<file path="src/rtl/e1_wb_rx.sv">
// E1 receive-path Wishbone control: CSRs, empty/filled BD FIFOs, CRC4 E-bit tracking and RX IRQ.
// Optional define E1_WB_RX_FLUSH_EN: ctrl write bit 13 empties both BD FIFOs.
module e1_wb_rx #(
  parameter int unsigned MFW = 7
) (
  input  logic           clk,
  input  logic           rst,
  input  logic           bus_addr_sel,
  input  logic           bus_addr_lsb,
  input  logic [15:0]    bus_wdata,
  output logic [15:0]    bus_rdata,
  input  logic           bus_clr,
  input  logic           bus_we,
  output logic [MFW-1:0] bd_mf,
  output logic           bd_valid,
  input  logic           bd_done,
  input  logic [1:0]     bd_crc_e,
  input  logic           bd_miss,
  input  logic           core_aligned,
  output logic [1:0]     ctrl_mode,
  output logic           ctrl_rst,
  output logic [1:0]     rx_crc_e_auto,
  input  logic           rx_crc_e_ack,
  output logic           irq
);

  localparam int unsigned DEPTH = 4;
  localparam int unsigned PW    = 2;
  localparam int unsigned CW    = 3;
  localparam int unsigned BOW   = MFW + 2;

  logic           ctrl_wren_q, ctrl_wren_d;
  logic           bri_wren_q, bri_wren_d;
  logic           bro_rden_q, bro_rden_d;
  logic [15:0]    wdata_q, wdata_d;
  logic           enable_q, enable_d;
  logic [1:0]     mode_q, mode_d;
  logic           ctrl_rst_q, ctrl_rst_d;
  logic           ovf_q, ovf_d;
  logic [1:0]     crc_acc_q, crc_acc_d;

  logic [MFW-1:0] bri_mem_q [DEPTH];
  logic [MFW-1:0] bri_mem_d [DEPTH];
  logic [PW-1:0]  bri_rd_q, bri_rd_d, bri_wr_q, bri_wr_d;
  logic [CW-1:0]  bri_cnt_q, bri_cnt_d;
  logic [BOW-1:0] bro_mem_q [DEPTH];
  logic [BOW-1:0] bro_mem_d [DEPTH];
  logic [PW-1:0]  bro_rd_q, bro_rd_d, bro_wr_q, bro_wr_d;
  logic [CW-1:0]  bro_cnt_q, bro_cnt_d;

  logic           bri_empty, bri_full, bro_empty, bro_full;
  logic           bri_push, bri_pop, bro_push, bro_pop, bro_drop;
  logic [BOW-1:0] bro_head;
  logic [15:0]    bd_word, status_word;
  logic           unused_wdata_c;

`ifdef E1_WB_RX_FLUSH_EN
  logic           flush_q, flush_d;
`endif

  assign bri_empty = (bri_cnt_q == CW'(0));
  assign bri_full  = (bri_cnt_q == CW'(DEPTH));
  assign bro_empty = (bro_cnt_q == CW'(0));
  assign bro_full  = (bro_cnt_q == CW'(DEPTH));
  assign bro_head  = bro_mem_q[bro_rd_q];
  assign unused_wdata_c = ^wdata_q;

  // Bus strobes, qualified at access time and applied one cycle later
  always_comb begin
    ctrl_wren_d = ~bus_clr & bus_we & bus_addr_sel & ~bus_addr_lsb;
    bri_wren_d  = ~bus_clr & bus_we & bus_addr_sel & bus_addr_lsb & ~bri_full;
    bro_rden_d  = ~bus_clr & ~bus_we & bus_addr_sel & bus_addr_lsb & ~bro_empty;
    wdata_d     = bus_wdata;
  end

  // FIFO handshakes; a full bro discards the filled BD
  always_comb begin
    bri_pop  = bd_done & ~bri_empty;
    bri_push = bri_wren_q & (~bri_full | bri_pop);
    bro_push = bri_pop & ~bro_full;
    bro_drop = bri_pop & bro_full;
    bro_pop  = bro_rden_q & ~bro_empty;
  end

  always_comb begin
    bri_mem_d = bri_mem_q;
    bri_rd_d  = bri_rd_q;
    bri_wr_d  = bri_wr_q;
    bri_cnt_d = bri_cnt_q + CW'(bri_push) - CW'(bri_pop);
    bro_mem_d = bro_mem_q;
    bro_rd_d  = bro_rd_q;
    bro_wr_d  = bro_wr_q;
    bro_cnt_d = bro_cnt_q + CW'(bro_push) - CW'(bro_pop);
    if (bri_push) begin
      bri_mem_d[bri_wr_q] = wdata_q[MFW-1:0];
      bri_wr_d            = bri_wr_q + PW'(1);
    end
    if (bri_pop) bri_rd_d = bri_rd_q + PW'(1);
    if (bro_push) begin
      bro_mem_d[bro_wr_q] = {bd_crc_e, bri_mem_q[bri_rd_q]};
      bro_wr_d            = bro_wr_q + PW'(1);
    end
    if (bro_pop) bro_rd_d = bro_rd_q + PW'(1);
`ifdef E1_WB_RX_FLUSH_EN
    // Flush overrides any same-cycle push or pop
    if (flush_q) begin
      bri_rd_d  = '0;
      bri_wr_d  = '0;
      bri_cnt_d = '0;
      bro_rd_d  = '0;
      bro_wr_d  = '0;
      bro_cnt_d = '0;
    end
`endif
  end

  // Control/status registers; overflow set wins over clear
  always_comb begin
    enable_d   = enable_q;
    mode_d     = mode_q;
    ovf_d      = ovf_q;
    ctrl_rst_d = ~enable_q;
    if (ctrl_wren_q) begin
      enable_d = wdata_q[0];
      mode_d   = wdata_q[2:1];
      if (wdata_q[12]) ovf_d = 1'b0;
    end
    if (bd_miss | bro_drop) ovf_d = 1'b1;
    crc_acc_d = (rx_crc_e_ack ? 2'b00 : crc_acc_q) | (bd_done ? bd_crc_e : 2'b00);
  end

`ifdef E1_WB_RX_FLUSH_EN
  assign flush_d = ctrl_wren_q & wdata_q[13];

  always_ff @(posedge clk or posedge rst) begin
    if (rst) flush_q <= 1'b0;
    else     flush_q <= flush_d;
  end
`endif

  always_ff @(posedge clk or posedge rst) begin
    if (rst) begin
      ctrl_wren_q <= 1'b0;
      bri_wren_q  <= 1'b0;
      bro_rden_q  <= 1'b0;
      wdata_q     <= '0;
      enable_q    <= 1'b0;
      mode_q      <= 2'b00;
      ctrl_rst_q  <= 1'b1;
      ovf_q       <= 1'b0;
      crc_acc_q   <= 2'b00;
      bri_rd_q    <= '0;
      bri_wr_q    <= '0;
      bri_cnt_q   <= '0;
      bro_rd_q    <= '0;
      bro_wr_q    <= '0;
      bro_cnt_q   <= '0;
      for (int i = 0; i < int'(DEPTH); i++) begin
        bri_mem_q[i] <= '0;
        bro_mem_q[i] <= '0;
      end
    end else begin
      ctrl_wren_q <= ctrl_wren_d;
      bri_wren_q  <= bri_wren_d;
      bro_rden_q  <= bro_rden_d;
      wdata_q     <= wdata_d;
      enable_q    <= enable_d;
      mode_q      <= mode_d;
      ctrl_rst_q  <= ctrl_rst_d;
      ovf_q       <= ovf_d;
      crc_acc_q   <= crc_acc_d;
      bri_rd_q    <= bri_rd_d;
      bri_wr_q    <= bri_wr_d;
      bri_cnt_q   <= bri_cnt_d;
      bro_rd_q    <= bro_rd_d;
      bro_wr_q    <= bro_wr_d;
      bro_cnt_q   <= bro_cnt_d;
      bri_mem_q   <= bri_mem_d;
      bro_mem_q   <= bro_mem_d;
    end
  end

  // Read mux: status word or the bro head descriptor
  always_comb begin
    status_word = {3'b000, ovf_q, bro_full, bro_empty, bri_full, bri_empty,
                   6'b000000, core_aligned, enable_q};
    bd_word              = '0;
    bd_word[15]          = ~bro_empty;
    bd_word[14:13]       = bro_head[BOW-1:MFW];
    bd_word[MFW-1:0]     = bro_head[MFW-1:0];
    bus_rdata            = '0;
    if (bus_addr_sel) bus_rdata = bus_addr_lsb ? bd_word : status_word;
  end

  assign bd_valid      = ~bri_empty;
  assign bd_mf         = bri_mem_q[bri_rd_q];
  assign ctrl_mode     = mode_q;
  assign ctrl_rst      = ctrl_rst_q;
  assign rx_crc_e_auto = crc_acc_q;
  assign irq           = ~bro_empty | ovf_q;

endmodule
</file>
<file path="config.mk">
export PLATFORM = asap7
export DESIGN_NAME = e1_wb_rx
export DESIGN_NICKNAME = d
export VERILOG_FILES = /design/src/rtl/e1_wb_rx.sv
export SDC_FILE = /design/constraint.sdc
export NUM_CORES = 1
export LEC_CHECK = 0
export BUFFER_PORTS_ARGS = -buffer_cell BUFx2_ASAP7_75t_R
export CAP_MARGIN = 15
export CORE_MARGIN = 0.75
export CORE_UTILIZATION = 50
export CORNER = TC
export CTS_BUF_LIST = BUFx2_ASAP7_75t_R
export CTS_CLUSTER_SIZE = 20
export DETAILED_ROUTE_END_ITERATION = 6
export PLACE_DENSITY = 0.71
export SYNTH_ARGS = -nofsm -noshare
export SYNTH_HDL_FRONTEND = slang
export SYNTH_SLANG_ARGS = --single-unit
export TNS_END_PERCENT = 100
</file>
<file path="constraint.sdc">
# times in ps, capacitances in fF
create_clock -name clk -period 742 [get_ports clk]
set_clock_uncertainty 20 [all_clocks]
set_input_delay 148.4 -clock clk [delete_from_list [all_inputs] [get_ports clk]]
set_output_delay 148.4 -clock clk [all_outputs]
set_load 2 [all_outputs]
</file>
# [Word level (Yosys, flattened, before mapping)]
# Cells that the tools add are included.
[totals] reg_bits=101 output_inout_bits=30 wordCells=95
[classes] n_addsub=8 magnitude_cmp=6 n_eq_ne=2 mux=19 bitwise=30 n_reduce_logical=7
[op_table] cell="$bwmux 36" n=1
[op_table] cell="$mux 16" n=2
[op_table] cell="$bwmux 28" n=1
[op_table] cell="$mux 9" n=3
[op_table] cell="$mux 7" n=3
[op_table] cell="$bmux 9 s2" n=1
[op_table] cell="$demux 9 s2" n=1
[op_table] cell="$and 1x1->1" n=14
[op_table] cell="$bmux 7 s2" n=1
[op_table] cell="$demux 7 s2" n=1
[op_table] cell="$ge 3x3->1 const B" n=4
[op_table] cell="$not 2->3" n=4
[op_table] cell="$add 2x1->2 const B" n=4
[op_table] cell="$not 1->1" n=8
[op_table] cell="$add 3x1->3" n=2
[op_table] cell="$eq 3x3->1 const B" n=2
[op_table] cell="$logic_not 3->1" n=2
[op_table] cell="$lt 3x1->1 const B" n=2
[op_table] cell="$sub 3x1->3" n=2
[op_table] cell="$mux 2" n=2
[op_table] cell="$reduce_bool 2->1" n=2
[op_table] cell="$mux 1" n=3
[op_table] cell="$or 1x1->1" n=3
[op_table] cell="$logic_and 1x1->1" n=2
[op_table] cell="other kinds (2)" n=2

# [Longest topological paths before layout]
# Gate-level depths: netlist of run 1.
[depth] ltp_word=7 depth_mapped=8 depth_no_buf=7

# [Worst setup path after synthesis of run 1]
# No wires, ideal clock.
[synth_path] path_type="input port to output port" start="input port bus_addr_lsb" end="output port bus_rdata[0]" arrival_ps=230.3 t_required_ps=573.6 path_slack_ps=343.3 stages=3 cell_sequence="INVx1 OR3x1 OA211x2"
[synth_between] elab_chain_cells=2
[synth_lines] item="from (decl)" line_no="9" text="input logic bus_addr_lsb,"
[synth_lines] item="$mux 16 (2 in series)" line_no="192" text="if (bus_addr_sel) bus_rdata = bus_addr_lsb ? bd_word : status_word;"
[synth_lines] item="to (decl)" line_no="11" text="output logic [15:0] bus_rdata,"
# Every way passes these cells.

# [Worst setup path in the final report of run 1]
[layout_path] start="register bri_rd_q[0]" end="output port bd_mf[4]"
[layout_between] elab_chain_cells=4
[layout_lines] item="from (decl)" line_no="44" text="logic [PW-1:0] bri_rd_q, bri_rd_d, bri_wr_q, bri_wr_d;"
[layout_lines] item="from (signal assigned)" line_no="172" text="bri_rd_q <= bri_rd_d;"
[layout_lines] item="$not 2->3 (not written as such)" line_no="196" text="assign bd_mf = bri_mem_q[bri_rd_q];"
[layout_lines] item="$bmux 7 s2" line_no="196"
[layout_lines] item="$mux 7 (not written as such) (2 in series)" line_no="196"
[layout_lines] item="to (decl)" line_no="14" text="output logic [MFW-1:0] bd_mf,"
# Every way passes these cells. The select of a mux whose other input is x is not followed.

==> results of run 1 <==
-- registers in the layout, summed over array words and instances (netlist names), 3 cells and up --
register / cells
bro_mem_q: 36
wdata_q: 8
bro_cnt_q: 3
bri_cnt_q: 3
bri_mem_q: 28
-- metrics by stage --
| step | hold slack [ps] | util (%) | power (µW) | cell area, µm² |
|---|---|---|---|---|
| 2_1_floorplan | 28.49 | - | 633.6 | 76.89 |
| 3_3_place_gp | 30.96 | 56.07 | 656.0 | 80.22 |
| 3_5_place_dp | 30.21 | 56.07 | 662.5 | 80.22 |
| 4_1_cts | 28.99 | 56.88 | 726.0 | 81.37 |
| 5_1_grt | 31.21 | 56.88 | 753.0 | 81.37 |
| 6_report | 28.80 | 56.88 | 723.4 | 81.37 |
-- cell families after synthesis --
logic type | after synthesis
buf+inv | 108
flops | 96
fa+ha+maj | 2
xor+xnor | 10
other cells | 2
compound gates | 167
simple gates | 113
-- worst max-delay path: cells and delay by family (launching register included) --
kind                   cells  cell delay [ps]
AOI/OAI and AO/OA          2               63
buffers and inverters      1               30
DFF                        1              165
and+or+nand+nor            1               39
-- cell type report --
cell class | count | area share (%)
flip-flops and latches | 96 | 44.72
tie cells | 97 | 5.214
well taps | 88 | 3.154
multi-input cells | 292 | 36.80
inverters | 77 | 4.175
clock buffers | 10 | 0.8959
repair buffers | 50 | 4.515
clock inverters | 6 | 0.5196
-- cell usage after synthesis --
master / count / area, µm²
AND2x2: 13 / 1.137
AND2x4: 2 / 0.2916
AND3x1: 24 / 2.100
AND4x1: 9 / 0.9185
AO21x1: 56 / 4.899
AO221x1: 1 / 0.1458
AO22x1: 2 / 0.2624
AOI21x1: 28 / 3.266
BUFx12f: 1 / 0.2624
BUFx2: 22 / 1.604
BUFx3: 1 / 0.08748
BUFx4f: 1 / 0.1166
BUFx6f: 6 / 0.8748
DFFASRHQNx1: 96 / 36.39
FAx1: 2 / 0.4082
INVx1: 77 / 3.368
NAND2x1: 38 / 3.324
NAND2x2: 3 / 0.4374
NAND3x1: 1 / 0.1604
NAND3x2: 1 / 0.2916
NOR2x1: 12 / 1.050
OA211x2: 28 / 3.266
OA21x2: 49 / 5.001
OA31x2: 1 / 0.2187
OA33x2: 1 / 0.1458
OAI21x1: 1 / 0.1166
OR2x2: 4 / 0.3499
OR3x1: 5 / 0.4374
OR5x1: 1 / 0.1166
TIEHIx1: 1 / 0.04374
TIELOx1: 1 / 0.04374
XNOR2x2: 9 / 1.443
XOR2x2: 1 / 0.1604
-- power groups by stage --
stage               logic (µW)  registers (µW)  clock network, µW
finish                     344             312               67.4
global route               362             318               73.1
CTS                        345             313               68.4
detailed placement         343             319                  0
global placement           339             317                  0
floorplan                  345             289                  0
-- how the worst min path moves through the flow --
stage | to | depth (start not counted)
floorplan | ctrl_rst | 0
global placement | ctrl_rst | 0
detailed placement | ctrl_rst | 0
CTS | ctrl_rst | 0
global route | ctrl_rst | 0
finish | ctrl_rst | 0
-- metal layers --
| metal | wire (µm) | vias to the layer above | GRT usage (%) |
|---|---|---|---|
| M1 | - | 1790 | - |
| M2 | 472 | 2628 | 20.42 |
| M3 | 683 | 275 | 19.63 |
| M4 | 106 | 48 | 1.810 |
| M5 | 37 | 0 | 2.958 |
| M6 | 0 | 0 | 0 |
| M7 | 0 | - | 0 |
==> results.sh, run 1 <==
export IMPL_r2r_end="bro_mem_q[18]"
export IMPL_crit_path_top_delay_cell="DFFASRHQNx1"
export IMPL_port_buffers=48
export IMPL_holdBufCountCts=0
export IMPL_cpPeakStageDelay_ps=165
export IMPL_routed_via_density=6.622
export IMPL_synthXorXnorAreaFrac_pct=2.205
export IMPL_nets=653
export IMPL_r2r_start="bri_cnt_q[1]"
export IMPL_fin_cells=716
export IMPL_ys_warn_count=1
export IMPL_htreeDepth=3
export IMPL_slew_headroom_pct=23.96
export IMPL_fmax_ghz=1.837
export IMPL_seqCellArea_um2=36.39
export IMPL_worstHoldStart="enable_q"
export IMPL_grt_overflow=0
export IMPL_multi_input_area_um2=29.95
export IMPL_ff2ff_path_depth=4
export IMPL_setup_worst_path_start="bri_rd_q[0]"
export IMPL_p_per_area_nw_per_um2=8890
export IMPL_syn_area_um2=72.74
export IMPL_synth_comb_area_leader="compound AO/OA/AOI/OAI gates"
export IMPL_min_path_type="reg -> reg"
export IMPL_synth_seq_area_share_pct=50.03
export IMPL_ys_ff_latch=96
export IMPL_wl_per_cell_um=1.814
export IMPL_ant_nets=0
export IMPL_fp_dieH_um=13.56
export IMPL_maxCapViolations=0
export IMPL_p_comb_share_pct=47.5
export IMPL_rows=44
export IMPL_crit_chain="NOR2x1 -> AO21x1 -> AO21x1 -> BUFx2"
export IMPL_io_pins=58
export IMPL_arrival_ps=376
export IMPL_dp_cells=700
export IMPL_clock_sinks=96
export IMPL_cts_made_buffers=9
export IMPL_rsz0062_at_grt="false"
export IMPL_dieArea_um2=183.9
export IMPL_start_util_pct=50.85
export IMPL_power_frac_seq_pct=43.2
export IMPL_drc=0
export IMPL_gp_congestion=0.5591
export IMPL_clkLatencyLatePin_ps=70
export IMPL_critPathMostFrequentCell="AO21x1"
export IMPL_critPathLaunchType="register"
export IMPL_synth_simple_area_share_pct=14.59
export IMPL_drv_slew=0
export IMPL_post_cts_resize_count=0
export IMPL_synthCells=498
export IMPL_placeableCoreArea_um2=143.1
export IMPL_dp_hpwl_um=905
export IMPL_tightest_slew_ps=243.3
export IMPL_diodes=0
export IMPL_synthDistinctLibCells=33
export IMPL_power_switching_uw=283.9
export IMPL_cts_tree="built"
export IMPL_drtIter0Drc=115
export IMPL_track_usage_pct=9.191
export IMPL_regToRegSetupSlack_ps=342
export IMPL_drive_gt1_share_pct=28.50
export IMPL_die_w_um=13.56
export IMPL_min_period_over_period_pct=73.37
export IMPL_grt_max_degree=50
export IMPL_path_clk_slew_ps=43
export IMPL_hold_viol=0
export IMPL_fin_setup_tns_ps=0
export IMPL_p_int_uw=439.5
export IMPL_synthAdderAreaFrac_pct=0.5612
export IMPL_min_period_ps=544.4
export IMPL_dr_total_vias=4741
export IMPL_cts_root_buf="BUFx2"
export IMPL_timing_final_ws_setup_ps=197.6
export IMPL_vdd_drop_max_uv=2031
export IMPL_crit_required_ps=574
export IMPL_clockPowerShare_pct=9.3
export IMPL_cts_setup_buffers=0
export IMPL_leakage_uw=0.05048
export IMPL_outcome="finished clean"
export IMPL_layout_area_overhead_vs_synth_pct=11.87
export IMPL_setup_violations_final=0
export IMPL_crit_end="bd_mf[4]"
export IMPL_grt_pass1_vias=4588
export IMPL_netSwitchingFraction_pct=39.24
export IMPL_dp_slack_ps=277.8
export IMPL_avgSynthCellArea_um2=0.1461
export IMPL_final_cell_mix="DFFASRHQNx1 (96), TIEHIx1 (96), INVx1 (76)"
export IMPL_endpoint_kind="output pin"
export IMPL_fill_cells=771
export IMPL_firstDrtPassIters=4
export IMPL_grt_pass1_wl_um=2133
export IMPL_clockBufferDepth=2
export IMPL_critPathKind="reg -> out"
export IMPL_synth_compound_area_share_pct=23.81
export IMPL_crit_fanout=30
export IMPL_wl_um=1299
(Power assumes the default switching activity.)
==> inputs of run 2 (changes only) <==
Settings changed: ABC_AREA set to 1.
Clock period 742 ps to 550 ps, I/O delays scaled along.
==> results.sh, run 2 <==
export IMPL_io_pins=58
export IMPL_fp_dieH_um=13.86
export IMPL_nets=698
export IMPL_gp_congestion=0.5306
export IMPL_cts_setup_buffers=0
export IMPL_maxCapViolations=0
export IMPL_die_w_um=13.86
export IMPL_worst_hold_slack_ps=9.917
export IMPL_grt_overflow=0
export IMPL_holdBufCountCts=0
export IMPL_grt_max_degree=64
export IMPL_post_cts_resize_count=0
export IMPL_leakage_uw=0.05079
export IMPL_critPathKind="reg -> out"
export IMPL_synthCells=528
export IMPL_path_clk_slew_ps=47
export IMPL_clkLatencyLatePin_ps=73
export IMPL_largest_reg_flops=36
export IMPL_ys_ff_latch=96
export IMPL_wirelength_m2_um=521
export IMPL_m4_length_um=96
export IMPL_rsz0062_at_grt="false"
export IMPL_min_period_over_period_pct=93.73
export IMPL_avgSynthCellArea_um2=0.1447
export IMPL_cts_made_buffers=9
export IMPL_timing_final_ws_setup_ps=34.46
export IMPL_grt_pass1_vias=4782
export IMPL_hold_viol=0
export IMPL_ys_warn_count=1
export IMPL_synth_seq_area_share_pct=47.64
export IMPL_min_period_ps=515.5
export IMPL_ys_top_cells_by_count="DFFASRHQNx1 (96), NAND2x1 (77), INVx1 (73), AO21x1 (60), NOR2x1 (44)"
export IMPL_fin_cells=763
export IMPL_placeableCoreArea_um2=149.6
export IMPL_yosysMostFrequentCell="DFFASRHQNx1"
export IMPL_m3WireLength_um=719
export IMPL_dp_hpwl_um=983.6
export IMPL_cts_tree="built"
export IMPL_rows=45
export IMPL_drc=0
export IMPL_fin_setup_tns_ps=0
export IMPL_outcome="finished clean"
export IMPL_track_usage_pct=9.247
export IMPL_syn_area_um2=76.39
export IMPL_grt_pass1_wl_um=2287
export IMPL_final_cell_mix="DFFASRHQNx1 (96), TIEHIx1 (96), NAND2x1 (77)"
export IMPL_clockBufferDepth=2
export IMPL_dp_cells=744
export IMPL_synthDistinctLibCells=30
export IMPL_drtIter0Drc=107
export IMPL_drv_slew=0
export IMPL_endpoint_kind="output pin"
export IMPL_dp_slack_ps=116.3
export IMPL_clock_sinks=96
export IMPL_wl_per_cell_um=1.799
export IMPL_htreeDepth=3
export IMPL_regMostFlops="bro_mem_q"
export IMPL_setup_violations_final=0
export IMPL_largestRegisters="bro_mem_q (36), bri_mem_q (28), wdata_q (8)"
export IMPL_synth_ff_type="DFFASRHQNx1"
export IMPL_async_flop_share_pct=100.0
export IMPL_layout_area_overhead_vs_synth_pct=12.60
export IMPL_diodes=0
export IMPL_cts_root_buf="BUFx2"
export IMPL_ant_nets=0
export IMPL_drive_gt1_share_pct=17.98
export IMPL_vdd_drop_max_uv=2504
export IMPL_fmax_ghz=1.940
export IMPL_port_buffers=48
export IMPL_critPathLaunchType="register"
export IMPL_wl_um=1373
export IMPL_synth_top_area_share_pct=47.64
export IMPL_crit_fanout=18
export IMPL_firstDrtPassIters=3
export IMPL_crit_required_ps=420
export IMPL_yosys_top_cells_area="DFFASRHQNx1 (48%), NAND2x1 (8.8%), AO21x1 (6.9%)"
export IMPL_start_util_pct=51.06
export IMPL_p_per_area_nw_per_um2=11720
export IMPL_dieArea_um2=192.1
export IMPL_dr_total_vias=4895
export IMPL_arrival_ps=386
export IMPL_slew_headroom_pct=38.45
export IMPL_min_path_type="in -> reg"
export IMPL_tightest_slew_ps=197.0
export IMPL_synth_top_cell_by_area="DFFASRHQNx1"
export IMPL_routed_via_density=6.415
[run 2: cell type report]
class	instances	area [µm²]
Clock inverter	7	0.5832
Multi-Input combinational cell	335	34.07
Tie cell	97	4.243
Clock buffer	9	0.6561
Fill cell	813	63.58
Tap cell	90	2.624
Sequential cell	96	36.39
Inverter	74	3.310
Timing Repair Buffer	55	4.126
[run 2: worst paths after layout]
path | to | start | slack [ps] | cells past startpoint
worst max-delay path | bus_rdata[2] | bro_rd_q[1] | 34 | 5
worst min-delay path | wdata_q[5] | bus_wdata[5] | 10 | 1
worst max register to register | bro_mem_q[1] | bri_cnt_q[1] | 157 | 7
worst min register to register | bro_mem_q[23] | bro_mem_q[23] | 34 | 1
max in group asynchronous | bro_mem_q[10] | rst | 338 | 3
min in group asynchronous | wdata_q[12] | rst | 54 | 2
[run 2: critical path, cell delays in order, from the launching register on]
cell         delay (ps)
DFFASRHQNx1         123
INVx1                84
AO21x1               41
AO21x1               24
AOI21x1              12
BUFx2                26
[run 2: kinds of logic after synthesis]
| kind of cell | share of synthesized area [%] |
|---|---|
| XOR/XNOR | 2.310 |
| buffers and inverters | 7.635 |
| adder cells (fa/ha/maj) | 0.5345 |
| AO/OA/AOI/OAI | 20.40 |
| flip-flops | 47.64 |
| other | 0.1145 |
| AND/OR/NAND/NOR | 21.36 |
[run 2: stage by stage]
| step | utilization, % | power (µW) | instance area, µm² |
|---|---|---|---|
| after floorplan | - | 862.6 | 80.54 |
| after global placement | 56.52 | 912.0 | 84.55 |
| after detailed placement | 56.52 | 922.2 | 84.55 |
| after CTS | 57.35 | 1014 | 85.79 |
| after global routing | 57.50 | 1053 | 86.01 |
| final | 57.50 | 1008 | 86.01 |
[run 2: where the power goes]
part	switching (µW)	total (µW)	internal [µW]	leakage [µW]
combinational	296	509	214	0.0326
sequential	79.0	403	324	0.0169
clock	73.3	95.9	22.7	0.00128
total	448	1010	560	0.0508
[run 2: layer usage]
| layer | vias up | global-route usage (%) | part of all wire [%] |
|---|---|---|---|
| M3 | 228 | 19.75 | 52 |
| M5 | 2 | 2.781 | 2.5 |
| M6 | 0 | 0 | 0 |
| M7 | - | 0 | 0 |
| M1 | 1858 | - | - |
| M2 | 2770 | 20.76 | 38 |
| M4 | 37 | 1.792 | 7.0 |
==> inputs of run 3 (changes only) <==
Settings changed: RECOVER_POWER set to 50.
Clock period 550 ps to 655 ps, I/O delays scaled along.
==> results.sh, run 3 (synthesis results as in run 2) <==
export IMPL_dp_slack_ps=191.1
export IMPL_hold_viol=0
export IMPL_firstDrtPassIters=4
export IMPL_largest_reg_flops=36
export IMPL_worstHoldStart="enable_q"
export IMPL_regToRegSetupSlack_ps=262
export IMPL_placeableCoreArea_um2=149.6
export IMPL_endpoint_kind="output pin"
export IMPL_vdd_drop_max_uv=1990
export IMPL_ff2ff_path_depth=5
export IMPL_regMostFlops="bro_mem_q"
export IMPL_largestRegisters="bro_mem_q (36), bri_mem_q (28), wdata_q (8)"
export IMPL_fp_dieH_um=13.86
export IMPL_rows=45
export IMPL_hold_end="ctrl_rst"
export IMPL_post_cts_resize_count=0
export IMPL_dieArea_um2=192.1
export IMPL_r2r_end="bri_wr_q[1]"
export IMPL_critPathLaunchType="register"
export IMPL_m3WireLength_um=699
export IMPL_grt_pass1_wl_um=2237
export IMPL_crit_fanout=18
export IMPL_die_w_um=13.86
export IMPL_critPathKind="reg -> out"
export IMPL_holdBufCountCts=0
export IMPL_crit_required_ps=504
export IMPL_holdPathStages=0
export IMPL_tightest_slew_ps=605.8
export IMPL_slew_headroom_pct=-89.33
export IMPL_fin_setup_tns_ps=0
export IMPL_track_usage_pct=9.020
export IMPL_cts_tree="built"
export IMPL_min_period_ps=543.2
export IMPL_diodes=0
export IMPL_critPathMostFrequentCell="AO21x1"
export IMPL_dr_total_vias=4839
export IMPL_port_buffers=48
export IMPL_crit_path_top_delay_cell="DFFASRHQNx1"
export IMPL_ant_nets=0
export IMPL_nets=692
export IMPL_dp_hpwl_um=952.8
export IMPL_cts_setup_buffers=0
export IMPL_r2r_start="bri_cnt_q[2]"
export IMPL_drive_gt1_share_pct=16.97
export IMPL_maxCapViolations=1
export IMPL_drc=0
export IMPL_final_cell_mix="DFFASRHQNx1 (96), TIEHIx1 (96), NAND2x1 (77)"
export IMPL_path_clk_slew_ps=43
export IMPL_grt_max_degree=70
export IMPL_rsz0062_at_grt="false"
export IMPL_cts_root_buf="BUFx2"
export IMPL_clock_sinks=96
export IMPL_drtIter0Drc=118
export IMPL_min_path_type="reg -> reg"
export IMPL_leakage_uw=0.04971
export IMPL_layout_area_overhead_vs_synth_pct=11.60
export IMPL_p_total_uw=837.1
export IMPL_grt_overflow=0
export IMPL_wirelength_m2_um=513
export IMPL_p_per_area_nw_per_um2=9819
export IMPL_fin_cells=756
export IMPL_htreeDepth=3
export IMPL_drv_slew=70
export IMPL_wl_per_cell_um=1.779
export IMPL_min_period_over_period_pct=82.94
export IMPL_routed_via_density=6.401
export IMPL_cts_made_buffers=9
export IMPL_m4_length_um=96
export IMPL_clkLatencyLatePin_ps=70
export IMPL_crit_chain="INVx1 -> AO21x1 -> AO21x1 -> AOI21x1 -> BUFx2"
export IMPL_io_pins=58
export IMPL_outcome="complete, but fails checks"
export IMPL_clockBufferDepth=2
export IMPL_arrival_ps=392
export IMPL_timing_final_ws_setup_ps=111.8
export IMPL_setup_violations_final=0
export IMPL_utilization_pct=56.99
export IMPL_cpPeakStageDelay_ps=124
export IMPL_grt_pass1_vias=4705
export IMPL_start_util_pct=51.06
export IMPL_fmax_ghz=1.841
export IMPL_dp_cells=741
export IMPL_wl_um=1345
export IMPL_violations="max-capacitance violations, max-slew violations"
export IMPL_gp_congestion=0.5222
[run 3: cell count changes in the layout (fill, tap and decap cells not counted)]
cell / previous run / this run
INVx4: 3 / 1
INVx1: 72 / 73
BUFx2: 60 / 62
INVx6: 1 / 0
INVx5: 1 / 0
INVx3: 2 / 0
BUFx3: 3 / 0
BUFx6f: 1 / 0
[run 3: layout make-up]
cell class	instances	area (µm²)
inverter	74	3.281
fill	827	64.34
timing repair buffer	49	3.572
clock inverter	2	0.1166
sequential	96	36.39
tie	97	4.243
multi-input combinational	335	34.07
tap	90	2.624
clock buffer	13	0.9477
[run 3: worst max-delay path by stage]
| stage | startpoint | to | slack, ps | cells past startpoint |
|---|---|---|---|---|
| 2_1_floorplan | rst | ctrl_rst | 138 | 1 |
| 3_3_place_gp | bro_rd_q[1] | bus_rdata[3] | 193 | 5 |
| 3_5_place_dp | bro_rd_q[1] | bus_rdata[3] | 191 | 5 |
| 4_1_cts | bro_rd_q[1] | bus_rdata[3] | 105 | 5 |
| 5_1_grt | bro_rd_q[1] | bus_rdata[6] | 90 | 5 |
| 6_report | bro_rd_q[1] | bus_rdata[5] | 112 | 5 |
[run 3: metal layers]
layer	vias up	GRT usage [%]	share of wire, %
M5	0	2.824	2.7
M1	1845	-	-
M2	2704	20.48	38
M7	-	0	0
M3	253	18.93	52
M6	0	0	0
M4	37	1.834	7.1
[run 3: critical path: cells and delay by family, from the launching register on]
kind / cells / cell delay, ps
flops: 1 / 124
buf+inv: 2 / 116
compound gates: 3 / 79
[run 3: power by group]
part | internal, µW | leakage [µW] | switching (µW)
sequential | 273 | 0.0169 | 74.3
clock | 20.5 | 0.000989 | 54.1
combinational | 177 | 0.0319 | 238
total | 470 | 0.0497 | 367
[run 3: through the flow]
step	instance area, µm²	hold WS, ps
floorplan	80.54	30.85
detailed placement	84.23	33.96
global route	85.25	24.94
global placement	84.23	33.66
CTS	85.29	26.35
finish	85.25	25.42
